**config.mk**
```make
export PLATFORM = asap7
export DESIGN_NAME = cache_refill_fsm_flat
export DESIGN_NICKNAME = d
export VERILOG_FILES = /design/src/rtl/cache_refill_fsm_if.sv /design/src/rtl/cache_refill_fsm.sv /design/src/flat_wrapper.sv
export SDC_FILE = /design/constraint.sdc
export NUM_CORES = 1
export LEC_CHECK = 0
export BUFFER_PORTS_ARGS = -buffer_cell BUFx2_ASAP7_75t_R
export CORE_AREA = 2 2 22.9 23.1
export CORNER = TC
export CTS_CLUSTER_DIAMETER = 5
export DETAILED_ROUTE_END_ITERATION = 8
export DIE_AREA = 0 0 24.9 25.1
export PLACE_DENSITY = 0.76
export SLEW_MARGIN = 25
export SYNTH_ARGS = -nofsm -noshare
export SYNTH_HDL_FRONTEND = slang
export SYNTH_SLANG_ARGS = --single-unit
```
**constraint.sdc**
```tcl
# times in ps, capacitances in fF
create_clock -name clk -period 392 [get_ports clk]
set_clock_uncertainty 15 [all_clocks]
set_input_delay 78.4 -clock clk [delete_from_list [all_inputs] [get_ports clk]]
set_output_delay 78.4 -clock clk [all_outputs]
set_load 5 [all_outputs]
```
**src/rtl/cache_refill_fsm_if.sv**
```systemverilog
// Merge-side read port of the refill engine: AR request, R data, read ownership.
// The master modport is the refill FSM, the slave modport is the AXI read merge.
interface cache_refill_fsm_if;
    logic        ren_o;
    logic        cache_ena_o;
    logic [31:0] araddr_o;
    logic        arvalid_o;
    logic        arready_i;
    logic [31:0] rdata_i;
    logic        rlast_i;
    logic        rvalid_i;
    logic        rready_o;

    modport master (
        output ren_o,
        output cache_ena_o,
        output araddr_o,
        output arvalid_o,
        input  arready_i,
        input  rdata_i,
        input  rlast_i,
        input  rvalid_i,
        output rready_o
    );

    modport slave (
        input  ren_o,
        input  cache_ena_o,
        input  araddr_o,
        input  arvalid_o,
        output arready_i,
        output rdata_i,
        output rlast_i,
        output rvalid_i,
        input  rready_o
    );
endinterface

```
**src/rtl/cache_refill_fsm.sv**
```systemverilog
// Per-cache read-miss engine: one AR request per miss, beats collected into a line buffer.
//
// state  | meaning
// IDLE   | waiting for miss_req_i; request fields latched on acceptance
// AR     | arvalid held until the merge accepts the address
// R      | collecting beats into the line buffer until rvalid with rlast
// DONE   | one-cycle completion pulse toward the cache
module cache_refill_fsm #(
    parameter int BURST_NUM = 7,
    parameter int CNT_W     = 3
) (
    input  logic                          clk,
    input  logic                          resetn,
    input  logic                          miss_req_i,
    input  logic [31:0]                   miss_addr_i,
    input  logic                          cache_ena_i,
    output logic                          refill_busy_o,
    output logic                          refill_done_o,
    output logic [32*(BURST_NUM+1)-1:0]   refill_line_o,
    cache_refill_fsm_if.master            bus
);

    localparam int WORDS = BURST_NUM + 1;
    localparam int OFF_W = $clog2(4 * WORDS);
    localparam logic [31:0]      LINE_MASK = ~((32'd1 << OFF_W) - 32'd1);
    localparam logic [CNT_W-1:0] CNT_MAX   = CNT_W'(WORDS - 1);

    typedef enum logic [1:0] {
        S_IDLE,
        S_AR,
        S_R,
        S_DONE
    } state_e;

    state_e                    state_q, state_d;
    logic [CNT_W-1:0]          cnt_q, cnt_d;
    logic [31:0]               addr_q, addr_d;
    logic                      cena_q, cena_d;
    logic [32*WORDS-1:0]       line_q, line_d;
    logic [CNT_W-1:0]          widx;

    always_ff @(posedge clk) begin
        if (!resetn) begin
            state_q <= S_IDLE;
            cnt_q   <= '0;
            addr_q  <= '0;
            cena_q  <= 1'b0;
            line_q  <= '0;
        end else begin
            state_q <= state_d;
            cnt_q   <= cnt_d;
            addr_q  <= addr_d;
            cena_q  <= cena_d;
            line_q  <= line_d;
        end
    end

    always_comb begin
        state_d = state_q;
        cnt_d   = cnt_q;
        addr_d  = addr_q;
        cena_d  = cena_q;
        line_d  = line_q;
        // Uncached reads always land in word 0 regardless of the counter.
        widx    = cena_q ? cnt_q : '0;
        case (state_q)
            S_IDLE: begin
                if (miss_req_i) begin
                    addr_d  = cache_ena_i ? (miss_addr_i & LINE_MASK) : miss_addr_i;
                    cena_d  = cache_ena_i;
                    cnt_d   = '0;
                    state_d = S_AR;
                end
            end
            S_AR: begin
                if (bus.arready_i) begin
                    state_d = S_R;
                end
            end
            S_R: begin
                if (bus.rvalid_i) begin
                    line_d[int'(widx)*32 +: 32] = bus.rdata_i;
                    // Saturate so an overlong burst keeps overwriting the last word.
                    if (cena_q && (cnt_q != CNT_MAX)) begin
                        cnt_d = cnt_q + CNT_W'(1);
                    end
                    if (bus.rlast_i) begin
                        state_d = S_DONE;
                    end
                end
            end
            S_DONE: begin
                state_d = S_IDLE;
            end
            default: begin
                state_d = S_IDLE;
            end
        endcase
    end

    assign refill_busy_o   = (state_q != S_IDLE);
    assign refill_done_o   = (state_q == S_DONE);
    assign refill_line_o   = line_q;
    assign bus.ren_o       = (state_q == S_AR) || (state_q == S_R);
    assign bus.arvalid_o   = (state_q == S_AR);
    assign bus.rready_o    = (state_q == S_R);
    assign bus.araddr_o    = addr_q;
    assign bus.cache_ena_o = cena_q;

endmodule

```
**src/flat_wrapper.sv**
```systemverilog
// flat-port wrapper written by rule: the top's interface ports become plain ports
module cache_refill_fsm_flat 
#(
    parameter int BURST_NUM = 7,
    parameter int CNT_W     = 3
)
  (clk, resetn, miss_req_i, miss_addr_i, cache_ena_i, refill_busy_o, refill_done_o, refill_line_o, bus_ren_o, bus_cache_ena_o, bus_araddr_o, bus_arvalid_o, bus_arready_i, bus_rdata_i, bus_rlast_i, bus_rvalid_i, bus_rready_o);
  cache_refill_fsm_if bus_i ();
  input  logic clk;
  input  logic resetn;
  input  logic miss_req_i;
  input  logic [31:0] miss_addr_i;
  input  logic cache_ena_i;
  output logic refill_busy_o;
  output logic refill_done_o;
  output logic [32*(BURST_NUM+1)-1:0] refill_line_o;
  output wire logic [$bits(bus_i.ren_o)-1:0] bus_ren_o;
  output wire logic [$bits(bus_i.cache_ena_o)-1:0] bus_cache_ena_o;
  output wire logic [$bits(bus_i.araddr_o)-1:0] bus_araddr_o;
  output wire logic [$bits(bus_i.arvalid_o)-1:0] bus_arvalid_o;
  input wire logic [$bits(bus_i.arready_i)-1:0] bus_arready_i;
  input wire logic [$bits(bus_i.rdata_i)-1:0] bus_rdata_i;
  input wire logic [$bits(bus_i.rlast_i)-1:0] bus_rlast_i;
  input wire logic [$bits(bus_i.rvalid_i)-1:0] bus_rvalid_i;
  output wire logic [$bits(bus_i.rready_o)-1:0] bus_rready_o;
  assign bus_ren_o = bus_i.ren_o;
  assign bus_cache_ena_o = bus_i.cache_ena_o;
  assign bus_araddr_o = bus_i.araddr_o;
  assign bus_arvalid_o = bus_i.arvalid_o;
  assign bus_i.arready_i = bus_arready_i;
  assign bus_i.rdata_i = bus_rdata_i;
  assign bus_i.rlast_i = bus_rlast_i;
  assign bus_i.rvalid_i = bus_rvalid_i;
  assign bus_rready_o = bus_i.rready_o;
  cache_refill_fsm #(.BURST_NUM(BURST_NUM), .CNT_W(CNT_W)) u_core (.clk(clk), .resetn(resetn), .miss_req_i(miss_req_i), .miss_addr_i(miss_addr_i), .cache_ena_i(cache_ena_i), .refill_busy_o(refill_busy_o), .refill_done_o(refill_done_o), .refill_line_o(refill_line_o), .bus(bus_i));
endmodule
```
## Yosys cells after proc, flatten, opt, wreduce, memory -nomap -nowiden

Index checks and enable logic that the tools add are counted.

| word-level totals | value |
|---|---|
| register bits | 294 |
| input port bits | 71 |
| output and inout port bits | 294 |
| logic and storage cells | 39 |

| cells by class | value |
|---|---|
| add/sub/neg operators | 2 |
| equal/unequal tests | 9 |
| shifts and indexed selects | 2 |
| mux-type cells | 12 |
| reductions and logical operators | 9 |

Operators with widths:

| kind | count |
|---|---|
| bitwise mux 256 bit | 1 |
| variable shift 32 x 33 -> 256 bit (first input constant) | 1 |
| variable part select 32 x 33 -> 256 bit | 1 |
| negation 8 -> 33 bit | 1 |
| two-way mux 3 bit | 4 |
| two-way mux 2 bit | 4 |
| one-hot mux 2 bit (4 select lines) | 1 |
| AND reduction 4 bit | 2 |
| != test 2 bit (second input constant) | 3 |
| one-hot mux 3 bit (2 select lines) | 1 |
| two-way mux 5 bit | 1 |
| == test 2 bit (second input constant) | 2 |
| != test 2 x 1 -> 1 bit (second input constant) | 2 |
| AND reduction 2 bit | 2 |
| nonzero test 2 bit | 2 |
| adder 3 x 1 -> 3 bit (second input constant) | 1 |
| != test 3 bit (second input constant) | 1 |
| == test 2 x 1 -> 1 bit (second input constant) | 1 |
| logical NOT 2 bit | 1 |
| logical AND 1 bit | 1 |
| logical OR 1 bit | 1 |

## Logic depth before layout (Yosys ltp)

Gate-level depths: netlist (run 1).

| depth | value |
|---|---|
| depth after elaboration | 5 |
| depth in mapped cells | 7 |

## Worst setup path after synthesis (run 1)

OpenSTA, ideal clock, no wires.

| timing path | value |
|---|---|
| path type | reg-to-reg |
| start | register u_core.cena_q, in the netlist u_core.bus.cache_ena_o |
| end | register u_core.line_q[79], in the netlist u_core.refill_line_o[79] |
| setup time | 18.0 ps |
| arrival time | 258.5 ps |
| data required time | 359.0 ps |
| path slack | 100.6 ps |
| cell stages (with the launch flop) | 7 |
| clock period less this slack | 291.4 ps |
| path through | DFFHQNx1 BUFx4f INVx1 BUFx2 BUFx2 AND5x1 OA21x2 |

| on the way | value |
|---|---|
| word-level cells in the longest chain between the ends | 4 |
| elaborated cells between the ends (all ways) | 5 |

Ends and longest elaborated chain:

| element | RTL line | RTL |
|---|---|---|
| from (decl) | cache_refill_fsm.sv:38 | `logic cena_q, cena_d;` |
| from (signal assigned) | cache_refill_fsm.sv:53 | `cena_q <= cena_d;` |
| two-way mux 3 bit * | cache_refill_fsm.sv:65 | `widx = cena_q ? cnt_q : '0;` |
| negation 8 -> 33 bit * | cache_refill_fsm.sv:82 | `line_d[int'(widx)*32 +: 32] = bus.rdata_i;` |
| variable part select 32 x 33 -> 256 bit or variable shift 32 x 33 -> 256 bit (tied branches) | cache_refill_fsm.sv:82 |  |
| bitwise mux 256 bit * | cache_refill_fsm.sv:82 |  |
| to (signal assigned) | cache_refill_fsm.sv:54 | `line_q <= line_d;` |
| to (decl) | cache_refill_fsm.sv:39 | `logic [32*WORDS-1:0] line_q, line_d;` |

Mark *: on every way between the ends. The rest lies on a longest branch, timed or not.
A chain may end at the register's enable or synchronous reset.

## Worst setup path in the final report (run 1)

| timing path | value |
|---|---|
| start | register u_core.cena_q, in the netlist u_core.bus.cache_ena_o |
| end | register u_core.line_q[157], in the netlist u_core.refill_line_o[157] |

The elaborated chain is that of the path after synthesis.

==> flow_metrics.tcl, run 1 <==
set metrics [dict create \
    p_leak_nw 246 \
    finalNetCount 1934 \
    core_area_um2 433 \
    yosysSeqAreaShare 0.451 \
    cap_viol_max_count 0 \
    first_pass_iters 4 \
    routed_wl_mm 5.69 \
    track_usage 0.104 \
    root_buffer "BUFx4" \
    rsz0062_at_grt "false" \
    fin_crit_ps 391 \
    async_reset_ff_frac 0 \
    drt_iter0_drc 382 \
    grt_pass1_wl_mm 8.22 \
    place.port_buffers 364 \
    cp_common_cell "OA21x2" \
    crit_path_cell_trace "BUFx3 > OR2x2 > OR5x1 > BUFx6f > OA21x2 > OA21x2" \
    power_density_nw_per_um2 8590 \
    first_global_vias 13352 \
    hold_class "input pin to flip-flop" \
    cpMaxStageDelayCell "DFFHQNx1" \
    drive_above_1_share 0.494 \
    finalSetupViolations 0 \
    power_mw 1.95 \
    synth-seq-cells 294 \
    clock_latency_ps 100 \
    clk_pin_slew_worst_paths_ps 16 \
    max_freq_mhz 2560 \
    n_fill_cell 2179 \
    overflow 0 \
    path_buf_inv 2 \
    io_pins 365 \
    area_growth_pct 19.4 \
    wire_per_inst_um 2.78 \
    cts_tree "done" \
    startpoint_type "flip-flop" \
    place_congestion 0.577 \
    dp_hpwl_mm 4.02 \
    worstPathRequired_ps 471 \
    hold_violations 0 \
    syn-cell-area_um2 190 \
    cp.arrival_ps 470 \
    slew_headroom 0.373 \
    cts_max_path_buffers 3 \
    drv_slew 0 \
    antenna_left 0 \
    yosysUniqueCellTypes 30 \
    layout_commonest_cell "BUFx2" \
    dp_slack_ps 52.1 \
    period_share 0.998 \
    grt_max_degree 89 \
    cts_made_buffers 41 \
    drc 0 \
    end_kind "flip-flop" \
    critPathMaxFanout 64 \
    diodes 0 \
    die_h_um 25.1 \
    fin_ws_ps 0.864 \
    worstSetupPathType "flip-flop to flip-flop" \
    syn-num-nets 1617 \
    syn-mean-instance-area_um2 0.123 \
    initial_core_util 0.439 \
    syn_inst 1546 \
    final.setup.tns_ps 0 \
    status "finished, final reports clean" \
    htreeDepth 2 \
    vias 15262 \
    synth_top_flop_cell "DFFHQNx1" \
    fp-row-count 77 \
    fp.dieW_um 24.9 \
    vdd_drop_max_mv 5.14 \
    cpPeakStageDelay_ps 80 \
    cts_num_sinks 294 \
    final_cell_mix "BUFx2, OA21x2, INVx1" \
    via_per_inst 7.45 \
    yosys_warnings 1 \
    tightest_slew_ps 201 \
    cp_top_family "compound AO/OA/AOI/OAI gates" \
    die-area_um2 625 \
]
-- layout make-up --
type | instances | area, um^2 | area share
Timing Repair Buffer | 407 | 31.0 | 0.136
Clock buffer | 66 | 10.9 | 0.0480
Tap cell | 154 | 4.49 | 0.0198
Inverter | 300 | 13.2 | 0.0581
Sequential cell | 294 | 85.8 | 0.378
Clock inverter | 9 | 0.787 | 0.00347
Multi-Input combinational cell | 819 | 81.0 | 0.357
-- logic make-up (layout without fill, tap and decap cells) --
| family | after synthesis | after routing | share of synthesized area |
|---|---|---|---|
| xor gates and xnor gates | 1 | 1 | 0.000843 |
| DFF | 294 | 294 | 0.451 |
| AOI/OAI and AO/OA | 435 | 435 | 0.240 |
| and+or+nand+nor | 383 | 383 | 0.184 |
| buffers and inverters | 433 | 782 | 0.123 |
-- report_power, final --
group	internal, mW	switching, mW	total (mW)	leakage, nW
Clock	0.542	0.357	0.898	15.8
Sequential	0.907	0.00449	0.912	64.6
Combinational	0.0497	0.0899	0.140	166
-- metal layers --
metal	vias up	track usage	wire length, um
M4	215	0.0664	1030
M7	-	0	0
M6	0	0	3
M2	8026	0.241	2050
M5	2	0.0264	221
M1	5705	-	-
M3	1314	0.182	2390
-- cell usage after synthesis, drive strengths merged (11+ instances only) --
| cell type | count | share of area |
|---|---|---|
| OA21 | 305 | 0.16 |
| INV | 300 | 0.069 |
| DFFHQN | 294 | 0.45 |
| AND3 | 172 | 0.079 |
| BUF | 133 | 0.054 |
| NOR2 | 77 | 0.035 |
| OA211 | 55 | 0.034 |
| AND2 | 44 | 0.020 |
| AO21 | 34 | 0.016 |
| OR2 | 30 | 0.014 |
| AO32 | 25 | 0.015 |
| AND5 | 23 | 0.016 |
| NAND2 | 12 | 0.0055 |
| AO22 | 11 | 0.0084 |
-- final timing paths --
kind / startpoint / to / slack, ps / cells past startpoint
min: bus_rdata_i[5] / u_core.refill_line_o[229] / 11 / 3
min reg2reg: u_core.refill_line_o[36] / u_core.refill_line_o[36] / 48 / 2
max reg2reg: u_core.bus.cache_ena_o / u_core.refill_line_o[157] / 0.9 / 6
max: u_core.bus.cache_ena_o / u_core.refill_line_o[157] / 0.9 / 6
-- what timing repair did --
item,CTS,global route
hold buffers,7,1
hold endpoints to repair,7,1
setup buffers,3,0
gates resized for setup,1,0
endpoints found under the setup margin,2,0
-- per-stage QoR --
| stage | utilization | cells | hold slack (ps) | instance area (um^2) |
|---|---|---|---|---|
| 6_report | 0.524 | 2049 | 11.1 | 227 |
| 3_3_place_gp | 0.495 | 1963 | 48.1 | 214 |
| 5_1_grt | 0.524 | 2049 | 1.95 | 227 |
| 2_1_floorplan | - | 1546 | 47.1 | 190 |
| 4_1_cts | 0.524 | 2048 | 2.15 | 227 |
| 3_5_place_dp | 0.495 | 1963 | 47.9 | 214 |
-- worst register-to-register path, stage by stage, from the launching register on --
cell,delay (ps)
DFFHQNx1,80
BUFx3,42
OR2x2,27
OR5x1,51
BUFx6f,28
OA21x2,117
OA21x2,25
-- registers in the layout, indices dropped and copies added (netlist names) --
name / flops
u_core.bus.araddr_o: 32
u_core.bus.cache_ena_o: 1
u_core.cnt_q: 3
u_core.refill_line_o: 256
u_core.state_q: 2
Note: power is estimated with default switching activity, not from simulation.
==> run 2: changes to the inputs <==
--- a/config.mk
+++ b/config.mk
@@ -8,3 +8,3 @@
 export BUFFER_PORTS_ARGS = -buffer_cell BUFx2_ASAP7_75t_R
-export CORE_AREA = 2 2 22.9 23.1
+export CORE_AREA = 2 2 15.3 28.6
 export CORNER = TC
@@ -12,4 +12,4 @@
 export DETAILED_ROUTE_END_ITERATION = 8
-export DIE_AREA = 0 0 24.9 25.1
-export PLACE_DENSITY = 0.76
+export DIE_AREA = 0 0 17.3 30.6
+export PLACE_DENSITY = 0.9
 export SLEW_MARGIN = 25
==> constraint.sdc (replaced) <==
# times in ps, capacitances in fF
create_clock -name clk -period 392 [get_ports clk]
set_clock_uncertainty 15 [all_clocks]
set_input_delay 19.6 -clock clk [delete_from_list [all_inputs] [get_ports clk]]
set_output_delay 19.6 -clock clk [all_outputs]
set_load 5 [all_outputs]
==> run 2 against run 1 <==
- critical path depth grew 1
- register-to-register slack gained 7 ps
- first-iteration DRC count grew 3.4%
- final cell count grew 11%
- non-clock buffer count grew 214
- worst hold slack lost 9.1 ps
- largest cell class unchanged
==> flow_metrics.tcl, run 2 (synthesis results as in run 1) <==
set metrics [dict create \
    largest_reg_flops 256 \
    tightest_slew_ps 193 \
    grt_pass1_wl_mm 8.97 \
    cpMaxStageDelayCell "DFFHQNx1" \
    finalSetupViolations 0 \
    final_cells 2267 \
    root_buffer "BUFx8" \
    vias 16692 \
    track_usage 0.134 \
    io_pins 365 \
    path_buf_inv 3 \
    hp-start "bus_rdata_i[20]" \
    first_global_vias 15103 \
    clk_pin_slew_worst_paths_ps 18 \
    p_leak_nw 263 \
    utilization 0.703 \
    die_h_um 30.6 \
    cts_num_sinks 294 \
    power_mw 1.93 \
    worstPathRequired_ps 453 \
    end_kind "flip-flop" \
    cts_tree "done" \
    fp.dieW_um 17.3 \
    critPathMaxFanout 42 \
    dp_hpwl_mm 4.02 \
    final.setup.tns_ps 0 \
    cts_setup_buffers 0 \
    slew_headroom 0.398 \
    cts_max_path_buffers 3 \
    cts_made_buffers 22 \
    via_per_inst 7.36 \
    drv_slew 0 \
    layout_commonest_cell "BUFx2" \
    wire_per_inst_um 2.71 \
    cpPeakStageDelay_ps 98 \
    antenna_left 0 \
    fin_ws_ps 7.95 \
    cp_top_family "simple AND/OR/NAND/NOR gates" \
    initial_core_util 0.549 \
    rsz0062_at_grt "false" \
    period_share 0.980 \
    power.switching_mw 0.510 \
    drc 0 \
    overflow 0 \
    fin_area_um2 244 \
    area_growth_pct 28.1 \
    power_frac_clock 0.436 \
    status "finished, final reports clean" \
    dpl_cell_area_um2 216 \
    diodes 0 \
    combPwrFrac 0.092 \
    vdd_drop_max_mv 4.13 \
    startpoint_type "flip-flop" \
    fp-row-count 97 \
    hold_class "input pin to flip-flop" \
    fin_crit_ps 384 \
    worstSetupPathType "flip-flop to flip-flop" \
    seqPwrFrac 0.472 \
    max_freq_mhz 2600 \
    switching_share 0.264 \
    dp.cells 2002 \
    regToRegStartpoint "u_core.bus.cache_ena_o" \
    htreeDepth 1 \
    place_congestion 0.596 \
    routed_wl_mm 6.15 \
    drive_above_1_share 0.537 \
    clock_latency_ps 91 \
    finalNetCount 2129 \
    final_cell_mix "BUFx2, OA21x2, INVx1" \
    drt_iter0_drc 395 \
    hold_ws_ps 2.02 \
    die-area_um2 529 \
    grt_max_degree 79 \
    p_int_mw 1.42 \
    first_pass_iters 6 \
    place.port_buffers 364 \
    cp_common_cell "BUFx2" \
    dp_slack_ps 38.0 \
    n_fill_cell 1519 \
    cap_viol_max_count 0 \
    power_density_nw_per_um2 7920 \
    hold_violations 0 \
    core_area_um2 346 \
    crit_path_cell_trace "NOR3x2 > AND5x1 > BUFx6f > AND3x1 > BUFx2 > OA21x2 > BUFx2" \
    cp.arrival_ps 445 \
    cp-startpoint "u_core.bus.cache_ena_o" \
]
==> run 2: path summary, 6_finish.rpt <==
path                                                   to  slack (ps)  depth (start not counted)
worst max-delay path            u_core.refill_line_o[104]           8                          7
worst min-delay path            u_core.refill_line_o[244]           2                          5
worst max register to register  u_core.refill_line_o[104]           8                          7
worst min register to register   u_core.refill_line_o[40]          49                          2
==> run 2: per-layer routing <==
layer  routed length [um]  GRT usage  share of wire  vias to the layer above
M4                    987     0.0660           0.16                      267
M1                      -          -              -                     6078
M6                      0          0              0                        2
M5                    284     0.0374          0.046                        6
M7                      6    0.00127        0.00098                        -
M3                   3020      0.285           0.49                     1572
M2                   1860      0.262           0.30                     8767
==> run 2: power groups by stage <==
stage	Clock [mW]	Sequential, mW	Combinational, mW
2_1_floorplan	0	0.940	0.0895
3_3_place_gp	0	0.941	0.133
3_5_place_dp	0	0.941	0.135
4_1_cts	0.840	0.912	0.172
5_1_grt	0.867	0.910	0.182
6_report	0.842	0.911	0.177
==> run 2: final cells by class <==
type                       count  area, um^2  area share
sequential                   294        85.7       0.352
multi-input combinational    819        81.0       0.332
timing repair buffer         621        46.4       0.191
inverter                     300        13.2      0.0541
clock buffer                  25        7.49      0.0308
tap                          194        5.66      0.0232
clock inverter                14        4.16      0.0171
==> run 2: what timing repair did <==
| item | in CTS | in global routing |
|---|---|---|
| hold buffers | 225 | 1 |
| hold endpoints to repair | 294 | 1 |
| gates resized for setup | 0 | 0 |
==> run 2: worst min-delay path: stages <==
cell    delay (ps)
BUFx2           15
BUFx2           18
BUFx2           28
AND3x1          20
OA21x2          23
==> run 3: changes to the inputs <==
Settings changed: CTS_BUF_LIST set to BUFx8_ASAP7_75t_R BUFx16f_ASAP7_75t_R.
==> run 3 against run 2 <==
- global-route usage rose by 0.056 points
- sequential share of layout area hardly changed
- via count rose by 0.65%
- critical path depth is the same
- core utilization about the same
- critical path type unchanged
==> flow_metrics.tcl, run 3 (synthesis results as in run 1) <==
set metrics [dict create \
    period_share 0.978 \
    worstSetupPathType "flip-flop to flip-flop" \
    drive_above_1_share 0.537 \
    area_growth_pct 28.2 \
    cts_max_path_buffers 3 \
    dp_hpwl_mm 4.02 \
    worstPathRequired_ps 453 \
    max_freq_mhz 2610 \
    cap_viol_max_count 0 \
    layout_commonest_cell "BUFx2" \
    cts_num_sinks 294 \
    vias 16800 \
    cp.arrival_ps 444 \
    p_leak_nw 263 \
    drv_slew 0 \
    first_pass_iters 4 \
    cts_tree "done" \
    vdd_drop_max_mv 4.20 \
    crit_path_cell_trace "NOR3x2 > AND5x1 > BUFx6f > AND3x1 > BUFx2 > OA21x2 > BUFx2" \
    largest_reg_flops 256 \
    cts_made_buffers 22 \
    root_buffer "BUFx8" \
    antenna_left 0 \
    wire_per_inst_um 2.73 \
    routed_wl_mm 6.20 \
    utilization 0.703 \
    track_usage 0.135 \
    finalNetCount 2131 \
    clock_latency_ps 91 \
    overflow 0 \
    fp-row-count 97 \
    fp.dieW_um 17.3 \
    finalSetupViolations 0 \
    power_density_nw_per_um2 7910 \
    drt_iter0_drc 405 \
    cpMaxStageDelayCell "DFFHQNx1" \
    hold_class "input pin to flip-flop" \
    fin_crit_ps 383 \
    rsz0062_at_grt "false" \
    initial_core_util 0.549 \
    diodes 0 \
    cts_setup_buffers 0 \
    power_mw 1.93 \
    cp_common_cell "BUFx2" \
    n_fill_cell 1518 \
    critPathMaxFanout 42 \
    tightest_slew_ps 199 \
    die-area_um2 529 \
    final_cell_mix "BUFx2, OA21x2, INVx1" \
    die_h_um 30.6 \
    first_global_vias 15178 \
    io_pins 365 \
    place_congestion 0.596 \
    hold_violations 0 \
    status "finished, final reports clean" \
    grt_pass1_wl_mm 9.01 \
    end_kind "flip-flop" \
    slew_headroom 0.377 \
    via_per_inst 7.40 \
    clk_pin_slew_worst_paths_ps 16 \
    htreeDepth 1 \
    place.port_buffers 364 \
    drc 0 \
    cpPeakStageDelay_ps 98 \
    startpoint_type "flip-flop" \
    core_area_um2 346 \
    hold_ws_ps 2.95 \
    final.setup.tns_ps 0 \
    grt_max_degree 77 \
]
run 3: where the power goes:
part / switching [mW] / internal, mW
sequential: 0.00584 / 0.905
combinational: 0.104 / 0.0741
clock: 0.403 / 0.437
total: 0.512 / 1.42
run 3: worst paths after layout:
check | end | depth (start not counted) | slack (ps) | startpoint
max reg2reg | u_core.refill_line_o[104] | 7 | 9 | u_core.bus.cache_ena_o
max | u_core.refill_line_o[104] | 7 | 9 | u_core.bus.cache_ena_o
min | u_core.refill_line_o[86] | 5 | 3 | bus_rdata_i[22]
min reg2reg | u_core.refill_line_o[38] | 2 | 49 | u_core.refill_line_o[38]
run 3: per-layer routing:
layer	up-vias	wire length [um]	track usage
M1	6082	-	-
M2	8823	1840	0.263
M3	1619	3030	0.285
M4	264	1030	0.0657
M5	10	300	0.0397
M6	2	1	0
M7	-	6	0.00127
run 3: per-stage QoR:
step	worst slack (ps)	area, um^2	instances
detailed placement	38.0	216	2002
global placement	46.4	216	2002
global route	3.87	244	2269
finish	8.76	244	2269
CTS	24.6	244	2267
floorplan	101	190	1546
run 3: what timing repair did:
item | 4_1_cts | 5_1_grt
endpoints found under the hold margin | 294 | 2
gates resized for setup | 0 | 0
hold buffers | 226 | 2
run 3: area by class of cell:
| type | instances | area [um^2] | area share |
|---|---|---|---|
| Clock buffer | 25 | 7.44 | 0.0305 |
| Clock inverter | 14 | 4.16 | 0.0170 |
| Inverter | 300 | 13.2 | 0.0541 |
| Multi-Input combinational cell | 819 | 81.0 | 0.332 |
| Sequential cell | 294 | 85.7 | 0.352 |
| Tap cell | 194 | 5.66 | 0.0232 |
| Timing Repair Buffer | 623 | 46.6 | 0.191 |
run 3: critical path, delay by kind of cell, from the launching register on:
| kind | cells | cell delay, ps |
|---|---|---|
| AO/OA/AOI/OAI | 1 | 20 |
| flip-flops | 1 | 98 |
| AND/OR/NAND/NOR | 3 | 126 |
| buffers and inverters | 3 | 76 |
